**src/rtl/fm_lfo.sv**
```systemverilog
// fm_lfo: global low-frequency oscillator shared by all FM operators.
// Produces the tremolo attenuation (am_val) and the vibrato position
// (vib_pos); both advance once per output sample on sample_tick and are held
// for the whole operator sweep.
// Optional feature macro: FM_LFO_TEST_EN (adds the lfo_test[1:0] port).
module fm_lfo #(
  parameter int TREM_STEPS    = 210,
  parameter int TREM_DIV_LOG2 = 6,
  parameter int VIB_DIV_LOG2  = 10
) (
  input  logic       clk,
  input  logic       rst_n,
  input  logic       sample_tick,
  input  logic       dam,
  input  logic       dvb,
`ifdef FM_LFO_TEST_EN
  input  logic [1:0] lfo_test,
`endif
  output logic [5:0] am_val,
  output logic [2:0] vib_pos,
  output logic       vib_deep,
  output logic       lfo_upd
);

  localparam int HALF_STEPS = TREM_STEPS / 2;

  logic [VIB_DIV_LOG2-1:0] timer_q, timer_d;
  logic [7:0]              trem_pos_q, trem_pos_d;
  logic [2:0]              vib_pos_q, vib_pos_d;
  logic                    load_q, load_d;
  logic [5:0]              am_val_q, am_val_d;
  logic                    vib_deep_q, vib_deep_d;
  logic                    lfo_upd_q, lfo_upd_d;

  logic                    test_clr;
  logic                    test_fast;
  logic                    trem_adv;
  logic                    vib_adv;
  logic [7:0]              tri_val;
  logic [5:0]              am_raw;

`ifdef FM_LFO_TEST_EN
  assign test_clr  = lfo_test[0];
  assign test_fast = lfo_test[1];
`else
  assign test_clr  = 1'b0;
  assign test_fast = 1'b0;
`endif

  // Step enables decoded from the pre-increment timer value.
  assign trem_adv = test_fast | (&timer_q[TREM_DIV_LOG2-1:0]);
  assign vib_adv  = test_fast | (&timer_q);

  // Next-state for the sample timer and the two LFO positions.
  always_comb begin
    // NOTE: every output of this block gets a default first so that no path
    // leaves it unassigned, which would otherwise infer a latch.
    timer_d    = timer_q;
    trem_pos_d = trem_pos_q;
    vib_pos_d  = vib_pos_q;
    load_d     = 1'b0;
    if (test_clr) begin
      timer_d    = '0;
      trem_pos_d = '0;
      vib_pos_d  = '0;
    end else if (sample_tick) begin
      timer_d = timer_q + VIB_DIV_LOG2'(1);
      load_d  = 1'b1;
      if (trem_adv) begin
        trem_pos_d = (trem_pos_q == 8'(TREM_STEPS - 1)) ? 8'd0 : trem_pos_q + 8'd1;
      end
      if (vib_adv) begin
        vib_pos_d = vib_pos_q + 3'd1;
      end
    end
  end

  // Tremolo triangle shaping from the current position and depth select.
  always_comb begin
    tri_val = (trem_pos_q < 8'(HALF_STEPS)) ? trem_pos_q
                                            : 8'(TREM_STEPS - int'(trem_pos_q));
    am_raw  = dam ? 6'(tri_val >> 2) : 6'(tri_val >> 4);
  end

  // Output stage: load one cycle after a tick, then pulse lfo_upd.
  always_comb begin
    am_val_d   = am_val_q;
    vib_deep_d = vib_deep_q;
    lfo_upd_d  = load_q & ~test_clr;
    if (test_clr) begin
      am_val_d = '0;
    end else if (load_q) begin
      am_val_d   = am_raw;
      vib_deep_d = dvb;
    end
  end

  // State registers with asynchronous active-low reset.
  always_ff @(posedge clk or negedge rst_n) begin
    if (!rst_n) begin
      timer_q    <= '0;
      trem_pos_q <= '0;
      vib_pos_q  <= '0;
      load_q     <= 1'b0;
      am_val_q   <= '0;
      vib_deep_q <= 1'b0;
      lfo_upd_q  <= 1'b0;
    end else begin
      // NOTE: non-blocking assignments make every flop sample the pre-edge
      // values, so the order of these lines does not matter.
      timer_q    <= timer_d;
      trem_pos_q <= trem_pos_d;
      vib_pos_q  <= vib_pos_d;
      load_q     <= load_d;
      am_val_q   <= am_val_d;
      vib_deep_q <= vib_deep_d;
      lfo_upd_q  <= lfo_upd_d;
    end
  end

  assign am_val   = am_val_q;
  assign vib_pos  = vib_pos_q;
  assign vib_deep = vib_deep_q;
  assign lfo_upd  = lfo_upd_q;

endmodule

```
**config.mk**
```make
export PLATFORM = ihp-sg13g2
export DESIGN_NAME = fm_lfo
export DESIGN_NICKNAME = d
export VERILOG_FILES = /design/src/rtl/fm_lfo.sv
export SDC_FILE = /design/constraint.sdc
export NUM_CORES = 1
export LEC_CHECK = 0
export BUFFER_PORTS_ARGS = -buffer_cell sg13g2_buf_1
export CAP_MARGIN = 15
export CORE_MARGIN = 25
export CORE_UTILIZATION = 56
export CTS_BUF_LIST = sg13g2_buf_16
export CTS_CLUSTER_SIZE = 7
export DETAILED_ROUTE_END_ITERATION = 12
export GPL_ROUTABILITY_DRIVEN = 0
export GPL_TIMING_DRIVEN = 0
export HOLD_SLACK_MARGIN = 0.03
export PLACE_DENSITY = 0.79
export SETUP_SLACK_MARGIN = 0.1
export SYNTH_ARGS = -nofsm -noshare
export SYNTH_HDL_FRONTEND = slang
export SYNTH_SLANG_ARGS = --single-unit
```
**constraint.sdc**
```tcl
create_clock -name clk -period 2.3 [get_ports clk]
set_clock_uncertainty 0.1 [all_clocks]
set_input_delay 0.23 -clock clk [delete_from_list [all_inputs] [get_ports clk]]
set_output_delay 0.23 -clock clk [all_outputs]
set_load 0.005 [all_outputs]
```
Yosys cells after proc, flatten, opt, wreduce, memory -nomap -nowiden
Index checks and enable logic that the tools add are counted.
- input bits: 5
- flip-flop bits (word level): 30
- word-level logic and storage cells: 19
- output and inout port bits: 11
- order comparisons: 1
- reductions and logical operators: 2
- mux-type cells: 4
- equality and inequality tests: 1
- add/subtract/negate cells: 4
- operators with widths (kind ; number):
    8-bit two-way mux ; 2
    11-bit AND reduction ; 1
    10-bit by 1-bit adder with 10-bit output, second input constant ; 1
    8-bit by 1-bit adder with 8-bit output, second input constant ; 1
    8-bit equality test, second input constant ; 1
    8-bit by 7-bit < comparator with 1-bit output, second input constant ; 1
    8-bit subtractor, first input constant ; 1
    7-bit AND reduction ; 1
    6-bit two-way mux ; 1
    3-bit by 1-bit adder with 3-bit output, second input constant ; 1
    1-bit two-way mux ; 1

Longest topological paths before layout
Gate-level depths: netlist of the first run.
- word-level depth: 3
- mapped depth: 6
- mapped depth without buffers: 5

Worst setup path before layout of the first run
OpenSTA, ideal clock, no wires.
- path kind: input to register
- from: in sample_tick
- to: reg vib_pos_q[2] (netlist: vib_pos[2])
- data arrival time: 933 ps
- library setup time: 122 ps
- setup slack: 1145 ps
- path buffers: 1
- stages on the path: 6
- data required time: 2078 ps
- path through: and4_2 nand4_1 buf_4 nor2_2 nand3_1 xnor2_1
- word-level cells in the longest chain between the ends: 1
- RTL lines (what ; RTL line ; text):
    from (decl) ; 13 ; input logic sample_tick,
    11-bit AND reduction (no source line) ; - ;
    to (signal assigned) ; 113 ; vib_pos_q <= vib_pos_d;
    to (decl) ; 29 ; logic [2:0] vib_pos_q, vib_pos_d;
No other way between the ends.
A chain may end at the register's enable or synchronous reset.

Final worst setup path of the first run
- from: reg trem_pos_q[0]
- to: reg am_val_q[2] (netlist: am_val[2])
- word-level cells in the longest chain between the ends: 3
- elaborated cells on any way between the ends: 4
- those cells by class: add/sub (1); order compare (1); mux (2)
- RTL lines (what ; RTL line ; text):
    from (decl) ; 28 ; logic [7:0] trem_pos_q, trem_pos_d;
    from (signal assigned) ; 112 ; trem_pos_q <= trem_pos_d;
    8-bit subtractor or 8-bit by 7-bit < comparator with 1-bit output (tied branches) ; 81, 80 ;
    8-bit two-way mux (*) ; 80 ; tri_val = (trem_pos_q < 8'(HALF_STEPS)) ? trem_pos_q
    6-bit two-way mux (*) ; 82 ; am_raw = dam ? 6'(tri_val >> 2) : 6'(tri_val >> 4);
    to (signal assigned) ; 115 ; am_val_q <= am_val_d;
    to (decl) ; 31 ; logic [5:0] am_val_q, am_val_d;
Every way passes the cells marked *; elsewhere a longest branch is shown, timed or not.

==> impl_metrics.ini, run 1 <==
[pwr]
p_sw_share_pct = 16.1
power_frac_comb_pct = 5.0
p_seq_share_pct = 49.8
ir_worst_vdd_mv = 4.07
p_sw_w = 0.000269
p_per_area_nw_per_um2 = 530
power_w = 0.00167
p_int_w = 0.00141
leakage_nw = 102
power.share.clock_pct = 45.2

[yosys]
yosysTopAreaCellShare_pct = 56.6
synth-main-ff-cell = dfrbpq_1
synth_nets = 147
synth.area.top_cells = dfrbpq_1, xnor2_1, o21ai_1, nand3_1, nand2_1
synth_comb_area_leader = simple AND/OR/NAND/NOR gates
synth_simple_gate_area_share_pct = 20.2
synth_mux_area_share_pct = 1.40
synth_compound_area_share_pct = 9.71
yosysSeqAreaShare_pct = 56.6
synthesis.area_um2 = 2600
netlist_top_cells_count = dfrbpq_1, nand2_1, o21ai_1, xnor2_1, nor2_1
avgSynthCellArea_um2 = 18.3
ys_warn_count = 1
yosysUniqueCellTypes = 25
synth_seq_cells = 30
yosysMostFrequentCell = dfrbpq_1
synthCells = 142
yosys.area_share.xor_xnor_pct = 9.50
yosys.area.top_type = dfrbpq_1

[floorplanning]
io-pin-count = 16
fp.dieArea_um2 = 13900
rows = 17
die_w_um = 118
die_h_um = 118
start_util_pct = 60.1
num_tap_cells = 0
core-area_um2 = 4320

[timing]
hold_viol_final = 0
rsz0062_at_grt = no
fin_crit_sh_pct = 57.2
max_freq_ghz = 0.760
fin_crit_ps = 1320
slew_viol_final = 0
worst_pin_slew_ps = 232
final.setup.tns_ps = 0
drv_fanout = 0
setup_viol = 0
max_slew_margin_pct = 90.7

[layout]
area_growth_pct = 21.7
drive_gt1_share_pct = 8.67
layout.nets = 178
n_antenna_cell = 0
post-route-util_pct = 73.2
final_area_um2 = 3160

[worst_setup_path]
r2r_cells = 5
critPathRequiredTime_ps = 2220
critPathKind = reg2reg
crit_start = trem_pos_q[0]$_DFFE_PN0P_
start_kind = flop
path_max_fanout = 6
cp.arrival_ps = 1230
r2r-start = trem_pos_q[0]$_DFFE_PN0P_
timing.rr.end = am_val[2]$_DFFE_PN0P_
r2r_slack_ps = 980
crit_path_end_kind = flop

[route]
drcViolationCount = 0
first_iter_violations = 173
first_pass_iters = 4
finalWirelength_mm = 4.50
postRouteAntennaNets = 0
wire_per_inst_um = 26.0
via_per_inst = 6.75
via_count = 1167

[min_path]
min_from = load_q$_DFF_PN0_
hold-path-cell-count = 0
hp-class = reg2reg
min_to = lfo_upd$_DFF_PN0_

[global_route]
grtUsagemetal4_pct = 0.134
grt.busiest_layer = Metal2
use_metal3_pct = 6.99
antenna_found_initial = 0
grt_max_degree = 9
metal2_usage_pct = 14.6
grt-ovfl-total = 0
grtUsageTotal_pct = 5.19
grt_pass1_wl_mm = 7.83
grt_pass1_vias = 1187

[clocking]
cts_hold_buf = 0
clk_pin_slew_worst_paths_ps = 20
cts_sinks = 30
cts_tree = done
clockBufferDepth = 2
cts-htree-levels = 3
ctsResizeCount = 0
insertion_delay_ps = 160
cts_setup_buffers = 0
cts_made_buffers = 9
ctsRootBufferMaster = buf_16

[placement]
portBuffers = 15
dp_hpwl_mm = 3.13
placed_area_um2 = 2740

[run]
max-cap-violations = 0

[status]
status = completed
logic make-up after synthesis:
family | count (synthesis)
simple gates | 58
flops | 30
compound gates | 25
xor+xnor | 17
buf+inv | 10
mux | 2
worst max-delay path by stage:
stage,end,slack (ps),cells past startpoint
after floorplan,vib_pos[2]$_DFFE_PN0P_,1140,6
after global placement,timer_q[9]$_DFFE_PN0P_,960,6
after detailed placement,timer_q[9]$_DFFE_PN0P_,920,6
after CTS,am_val[2]$_DFFE_PN0P_,1000,5
after global routing,am_val[2]$_DFFE_PN0P_,880,5
final,am_val[2]$_DFFE_PN0P_,980,5
through the flow:
step | std cells | worst slack [ps] | hold WS [ps]
finish | 173 | 984 | 115
global route | 173 | 879 | 129
CTS | 173 | 1000 | 118
detailed placement | 162 | 916 | 110
global placement | 157 | 962 | 167
floorplan | 142 | 1140 | 159
area by class of cell:
| cell class | count | area, µm² |
|---|---|---|
| timing repair buffer | 20 | 145 |
| fill | 164 | 1160 |
| clock inverter | 2 | 10.9 |
| inverter | 8 | 43.5 |
| clock buffer | 9 | 408 |
| buffer | 2 | 23.6 |
| sequential | 30 | 1470 |
| multi-input combinational | 102 | 1060 |
layer usage:
layer	wire, µm	part of all wire [%]	up-vias
Metal5	0	0	-
Metal4	197	4.4	0
Metal3	1830	41	43
Metal2	2470	55	547
Metal1	-	-	577
state kept, by name (all words and copies together) (netlist names):
signal	count
am_val	6
vib_pos	3
load_q	1
timer_q	10
vib_deep	1
trem_pos_q	8
lfo_upd	1
power by group through the flow:
stage | clock network [W] | registers (W) | logic (W)
after floorplan | 0 | 0.000829 | 0.0000554
after global placement | 0 | 0.000834 | 0.0000753
after detailed placement | 0 | 0.000839 | 0.0000819
after CTS | 0.000766 | 0.000833 | 0.0000860
after global routing | 0.000798 | 0.000841 | 0.0000967
final | 0.000756 | 0.000834 | 0.0000844
placed cells by master (no fill, tap or decap), types with 3 or more instances in the layout:
cell      netlist  layout
inv_1           8      10
nand2_1        12      12
buf_1           0      20
a21oi_1         8       8
dfrbpq_1       30      30
nor2_1         11      11
buf_16          0       9
a221oi_1        4       4
nand3_1        10      10
xor2_1          5       5
xnor2_1        12      12
nand4_1         4       4
nor2b_1         5       5
and2_1          3       3
o21ai_1        12      12
critical path, cell delays in order, from the launching register on:
cell and delay (ps):
dfrbpq_1 220, nand2_1 200, a21o_1 170, a221oi_1 220, nor2b_1 170, a221oi_1 100
(Power assumes the default switching activity.)
==> run 2: changes to the inputs <==
- CORE_UTILIZATION: 56 -> 51
- PLACE_DENSITY: 0.79 -> 0.76
- clock period: 2.3 -> 1.1 ns (I/O delays scaled with it)
==> run 2 against run 1 <==
The flow now finishes with violations (setup timing). First-iteration DRC count is 24% higher. Critical endpoint is now trem_pos_q[7]$_DFFE_PN0P_. Utilization is 3.6 points higher. Highest routed layer unchanged. Sequential share of layout area is 6.1 points lower. Clock power is 110% higher. Largest cell class unchanged. Via count is 21% higher. Power is 120% higher. Sequential power is 110% higher. Global-route usage is 0.13 points lower.
==> impl_metrics.ini, run 2 (same netlist as run 1, synthesis figures left out) <==
[clocking]
cts-htree-levels = 3
insertion_delay_ps = 160
cts_made_buffers = 9
clockBufferDepth = 2
cts_sinks = 30
cts_tree = done
clk_pin_slew_worst_paths_ps = 20
ctsRootBufferMaster = buf_16

[min_path]
hp-class = in2reg
hold-path-cell-count = 2
min_to = timer_q[0]$_DFFE_PN0P_
min_from = sample_tick

[layout]
final_cell_mix = buf_1, dfrbpq_1, o21ai_1, inv_1, xnor2_1
final_common_cell = buf_1
drive_gt1_share_pct = 25.4
post-route-util_pct = 76.8
largest_reg_flops = 10
area_growth_pct = 41.9
regArea_um2 = 1490
fillers = 178
multiInputGateArea_um2 = 1150
regMostFlops = timer_q
layout.nets = 224
n_antenna_cell = 0
final_area_um2 = 3690

[timing]
max_slew_margin_pct = 90.7
max_freq_ghz = 0.846
holdWs_ps = 42.3
slew_viol_final = 0
drv_fanout = 0
hold_viol_final = 0
rsz0062_at_grt = yes
fin_crit_ps = 1180
worst_pin_slew_ps = 233
setup_viol = 9
fin_ws_ps = -81.6
fin_crit_sh_pct = 107

[route]
finalWirelength_mm = 5.78
wire_per_inst_um = 25.8
postRouteAntennaNets = 0
via_count = 1414
first_pass_iters = 4
via_per_inst = 6.31
first_iter_violations = 215
drcViolationCount = 0

[floorplanning]
die_w_um = 121
rows = 18
num_tap_cells = 0
core-area_um2 = 4800
io-pin-count = 16
die_h_um = 121
fp.dieArea_um2 = 14700
start_util_pct = 54.1

[placement]
placed_area_um2 = 2770
portBuffers = 15
dp_worst_setup_slack_ps = -113
dp_hpwl_mm = 3.13

[worst_setup_path]
cp.arrival_ps = 1110
r2r-start = timer_q[1]$_DFFE_PN0P_
r2r_slack_ps = -80
crit_path_end_kind = flop
crit_start = timer_q[1]$_DFFE_PN0P_
r2r_cells = 6
start_kind = flop
critPathRequiredTime_ps = 1030
path_max_fanout = 4
timing.rr.end = trem_pos_q[7]$_DFFE_PN0P_
critPathKind = reg2reg

[pwr]
p_per_area_nw_per_um2 = 983
leakage_nw = 105
power_w = 0.00362
ir_worst_vdd_mv = 10.9

[global_route]
grt-ovfl-total = 0
grt_pass1_vias = 1286
grtUsageTotal_pct = 5.06
grt_max_degree = 9
antenna_found_initial = 0
grt_pass1_wl_mm = 8.12

[run]
max-cap-violations = 0

[status]
violations = setup timing
status = finished, violations left
[run 2: cell types whose count changed in the layout (fill, tap and decap cells not counted), sizes merged]
cell         before  now
buf              31   76
inv              10   15
dlygate4sd3       0    1
[run 2: worst max-delay path by stage]
| stage | to | slack (ps) | cells after the start |
|---|---|---|---|
| after floorplan | timer_q[9]$_DFFE_PN0P_ | 30 | 5 |
| after detailed placement | trem_pos_q[1]$_DFFE_PN0P_ | -110 | 6 |
| final | trem_pos_q[7]$_DFFE_PN0P_ | -80 | 6 |
| after global placement | timer_q[9]$_DFFE_PN0P_ | -100 | 6 |
| after CTS | trem_pos_q[1]$_DFFE_PN0P_ | -30 | 6 |
| after global routing | trem_pos_q[5]$_DFFE_PN0P_ | -160 | 6 |
[run 2: cell type report]
class	count	share of cell area [%]
plain buffers	2	1.03
clock buffers	9	11.1
clock inverters	7	1.03
inverters	8	1.33
multi-input cells	102	31.1
flip-flops and latches	30	40.4
repair buffers	66	14.0
[run 2: repair_timing]
item                                    CTS  global route
endpoints found under the setup margin   16            21
pin swaps                                17            17
setup buffers                            33            11
resized for setup                        23            10
hold endpoints to repair                  1             0
hold buffers                              1             0
[run 2: per-layer routing]
| layer | part of all wire, % | routed length, µm | track usage (%) |
|---|---|---|---|
| Metal5 | 0 | 0 | 0 |
| Metal4 | 12 | 715 | 0.392 |
| Metal3 | 36 | 2080 | 7.11 |
| Metal2 | 52 | 2980 | 13.6 |
[run 2: worst max-delay path, stage by stage (launching register included)]
cell and delay [ps]:
dfrbpq_2 180, and4_2 190, nand4_1 100, buf_4 120, nor3_2 150, nand3_1 150
o21ai_1 70
[run 2: metrics by stage]
stage          TNS [ps]  instances
2_1_floorplan         0        142
3_3_place_gp      -1440        157
3_5_place_dp       -780        163
4_1_cts           -94.9        213
5_1_grt           -1080        224
6_report           -362        224
[run 2: report_power, final]
part	internal (W)	total, W	switching (W)
registers	0.00167	0.00174	0.0000721
logic	0.000136	0.000262	0.000126
clock network	0.00120	0.00162	0.000413
==> run 3: changes to the inputs <==
--- a/config.mk
+++ b/config.mk
@@ -17,2 +17,3 @@
 export HOLD_SLACK_MARGIN = 0.03
+export MAX_ROUTING_LAYER = Metal4
 export PLACE_DENSITY = 0.76
==> constraint.sdc (replaced) <==
create_clock -name clk -period 1.1 [get_ports clk]
set_clock_uncertainty 0.1 [all_clocks]
set_input_delay 0.055 -clock clk [delete_from_list [all_inputs] [get_ports clk]]
set_output_delay 0.055 -clock clk [all_outputs]
set_load 0.005 [all_outputs]
==> run 3 against run 2 <==
The run still ends with setup timing unresolved. Wire length down 3.7%. Via count decreased by 0.78%. Sequential cell count unchanged. Non-clock buffer count is 2 higher. Hold slack improved by 46 ps. Critical path depth unchanged. Utilization grew 1.0 points. Count of clock-buffer cells in the layout stayed put. Sequential share of layout area down 0.53 points. Maximum frequency up 3.9%. Cell area increased by 1.3%.
==> impl_metrics.ini, run 3 (same netlist as run 1, synthesis figures left out) <==
[worst_setup_path]
critPathRequiredTime_ps = 1040
r2r_slack_ps = -40
r2r_cells = 6
start_kind = flop
timing.rr.end = trem_pos_q[1]$_DFFE_PN0P_
path_cells = and4_2 > nand3_1 > nor2_2 > buf_2 > nand2_2 > mux2_1
crit_path_end_kind = flop
path_max_fanout = 4
worst_path_max_delay_cell = and4_2
path_delay_family = simple AND/OR/NAND/NOR gates
cp.arrival_ps = 1070
cp_num_buf_inv = 1
r2r-start = timer_q[1]$_DFFE_PN0P_
crit_path_max_incr_delay_ps = 190
critPathKind = reg2reg

[clocking]
cts_sinks = 30
cts-htree-levels = 3
clockBufferDepth = 2
clk_pin_slew_worst_paths_ps = 20
insertion_delay_ps = 160
cts_made_buffers = 9
ctsRootBufferMaster = buf_16
cts_tree = done

[floorplanning]
die_h_um = 121
fp.dieArea_um2 = 14700
rows = 18
core-area_um2 = 4800
die_w_um = 121
io-pin-count = 16
num_tap_cells = 0
start_util_pct = 54.1

[layout]
layout.nets = 226
area_growth_pct = 43.8
fillers = 167
final_cell_mix = buf_1, dfrbpq_1, inv_1, o21ai_1, xnor2_1
largest_reg_flops = 10
drive_gt1_share_pct = 25.7
regMostFlops = timer_q
post-route-util_pct = 77.8
n_antenna_cell = 0
final_common_cell = buf_1

[route]
wl_metal3_mm = 2.15
drcViolationCount = 0
first_pass_iters = 4
via_count = 1403
wire_per_inst_um = 24.6
wirelength_metal2_mm = 2.81
postRouteAntennaNets = 0
first_iter_violations = 136
dr_wl_metal4_um = 599
finalWirelength_mm = 5.56
via_per_inst = 6.21

[timing]
slew_viol_final = 0
final.setup.tns_ps = -167
setup_viol = 8
max_slew_margin_pct = 90.9
drv_fanout = 0
rsz0062_at_grt = yes
fin_crit_sh_pct = 103
worst_pin_slew_ps = 229
max_freq_ghz = 0.879
hold_viol_final = 0
fin_ws_ps = -37.1
fin_crit_ps = 1140

[pwr]
p_int_w = 0.00303
leakage_nw = 104
power_w = 0.00364
p_sw_w = 0.000609
p_seq_share_pct = 47.9
power_frac_comb_pct = 7.8
power.share.clock_pct = 44.3
p_sw_share_pct = 16.7
p_per_area_nw_per_um2 = 975
ir_worst_vdd_mv = 12.5

[global_route]
grt_pass1_wl_mm = 8.24
grtUsageTotal_pct = 7.08
grt_pass1_vias = 1296
grt-ovfl-total = 0
antenna_found_initial = 0
grt_max_degree = 9

[min_path]
min_to = am_val[2]$_DFFE_PN0P_
min_from = dam
hp-class = in2reg
hold-path-cell-count = 3

[status]
status = finished, violations left
violations = setup timing

[placement]
dp_hpwl_mm = 3.13
portBuffers = 15

[run]
max-cap-violations = 0
## run 3: worst max-delay path by stage
stage	startpoint	to	slack, ps	cells after the start
after floorplan	timer_q[1]$_DFFE_PN0P_	timer_q[9]$_DFFE_PN0P_	30	5
after global placement	timer_q[0]$_DFFE_PN0P_	timer_q[9]$_DFFE_PN0P_	-70	5
after detailed placement	timer_q[0]$_DFFE_PN0P_	trem_pos_q[1]$_DFFE_PN0P_	-80	5
after CTS	timer_q[0]$_DFFE_PN0P_	trem_pos_q[1]$_DFFE_PN0P_	-30	6
after global routing	timer_q[2]$_DFFE_PN0P_	trem_pos_q[5]$_DFFE_PN0P_	-110	6
final	timer_q[1]$_DFFE_PN0P_	trem_pos_q[1]$_DFFE_PN0P_	-40	6
## run 3: per-layer routing
layer / global-route usage (%) / share of wire, %
Metal2: 13.7 / 51
Metal4: 0.327 / 11
Metal3: 7.16 / 39
Metal5: - / 0
## run 3: power by group through the flow
stage          clock network, W  registers, W  logic, W
2_1_floorplan                 0       0.00174  0.000116
3_3_place_gp                  0       0.00175  0.000157
3_5_place_dp                  0       0.00176  0.000173
4_1_cts                 0.00162       0.00175  0.000232
5_1_grt                 0.00168       0.00176  0.000310
6_report                0.00161       0.00174  0.000283
## run 3: layout make-up
cell class	count	area [µm²]	area share, %
buffer	2	38.1	1.02
timing repair buffer	68	568	15.2
sequential	30	1490	39.8
clock buffer	9	408	10.9
inverter	8	47.2	1.26
clock inverter	7	38.1	1.02
multi-input combinational	102	1150	30.7
## run 3: repair_timing
item	in CTS	in global routing
pin swaps	17	14
hold endpoints to repair	3	0
setup endpoints to repair	16	21
resized for setup	23	12
setup buffers	33	11
hold buffers	3	0
## run 3: metrics by stage
| step | instances | hold WS, ps | area (µm²) | setup slack (ps) |
|---|---|---|---|---|
| global route | 226 | 104 | 3730 | -106 |
| finish | 226 | 87.8 | 3730 | -37.1 |
| global placement | 157 | 94.6 | 2730 | -68.9 |
| CTS | 215 | 56.3 | 3610 | -25.1 |
| detailed placement | 163 | 98.8 | 2770 | -84.3 |
| floorplan | 142 | -12.8 | 2620 | 28.9 |
## run 3: tightest hold or removal path: stages
cell,delay (ps)
buf_1,110
nor2b_1,80
a221oi_1,70
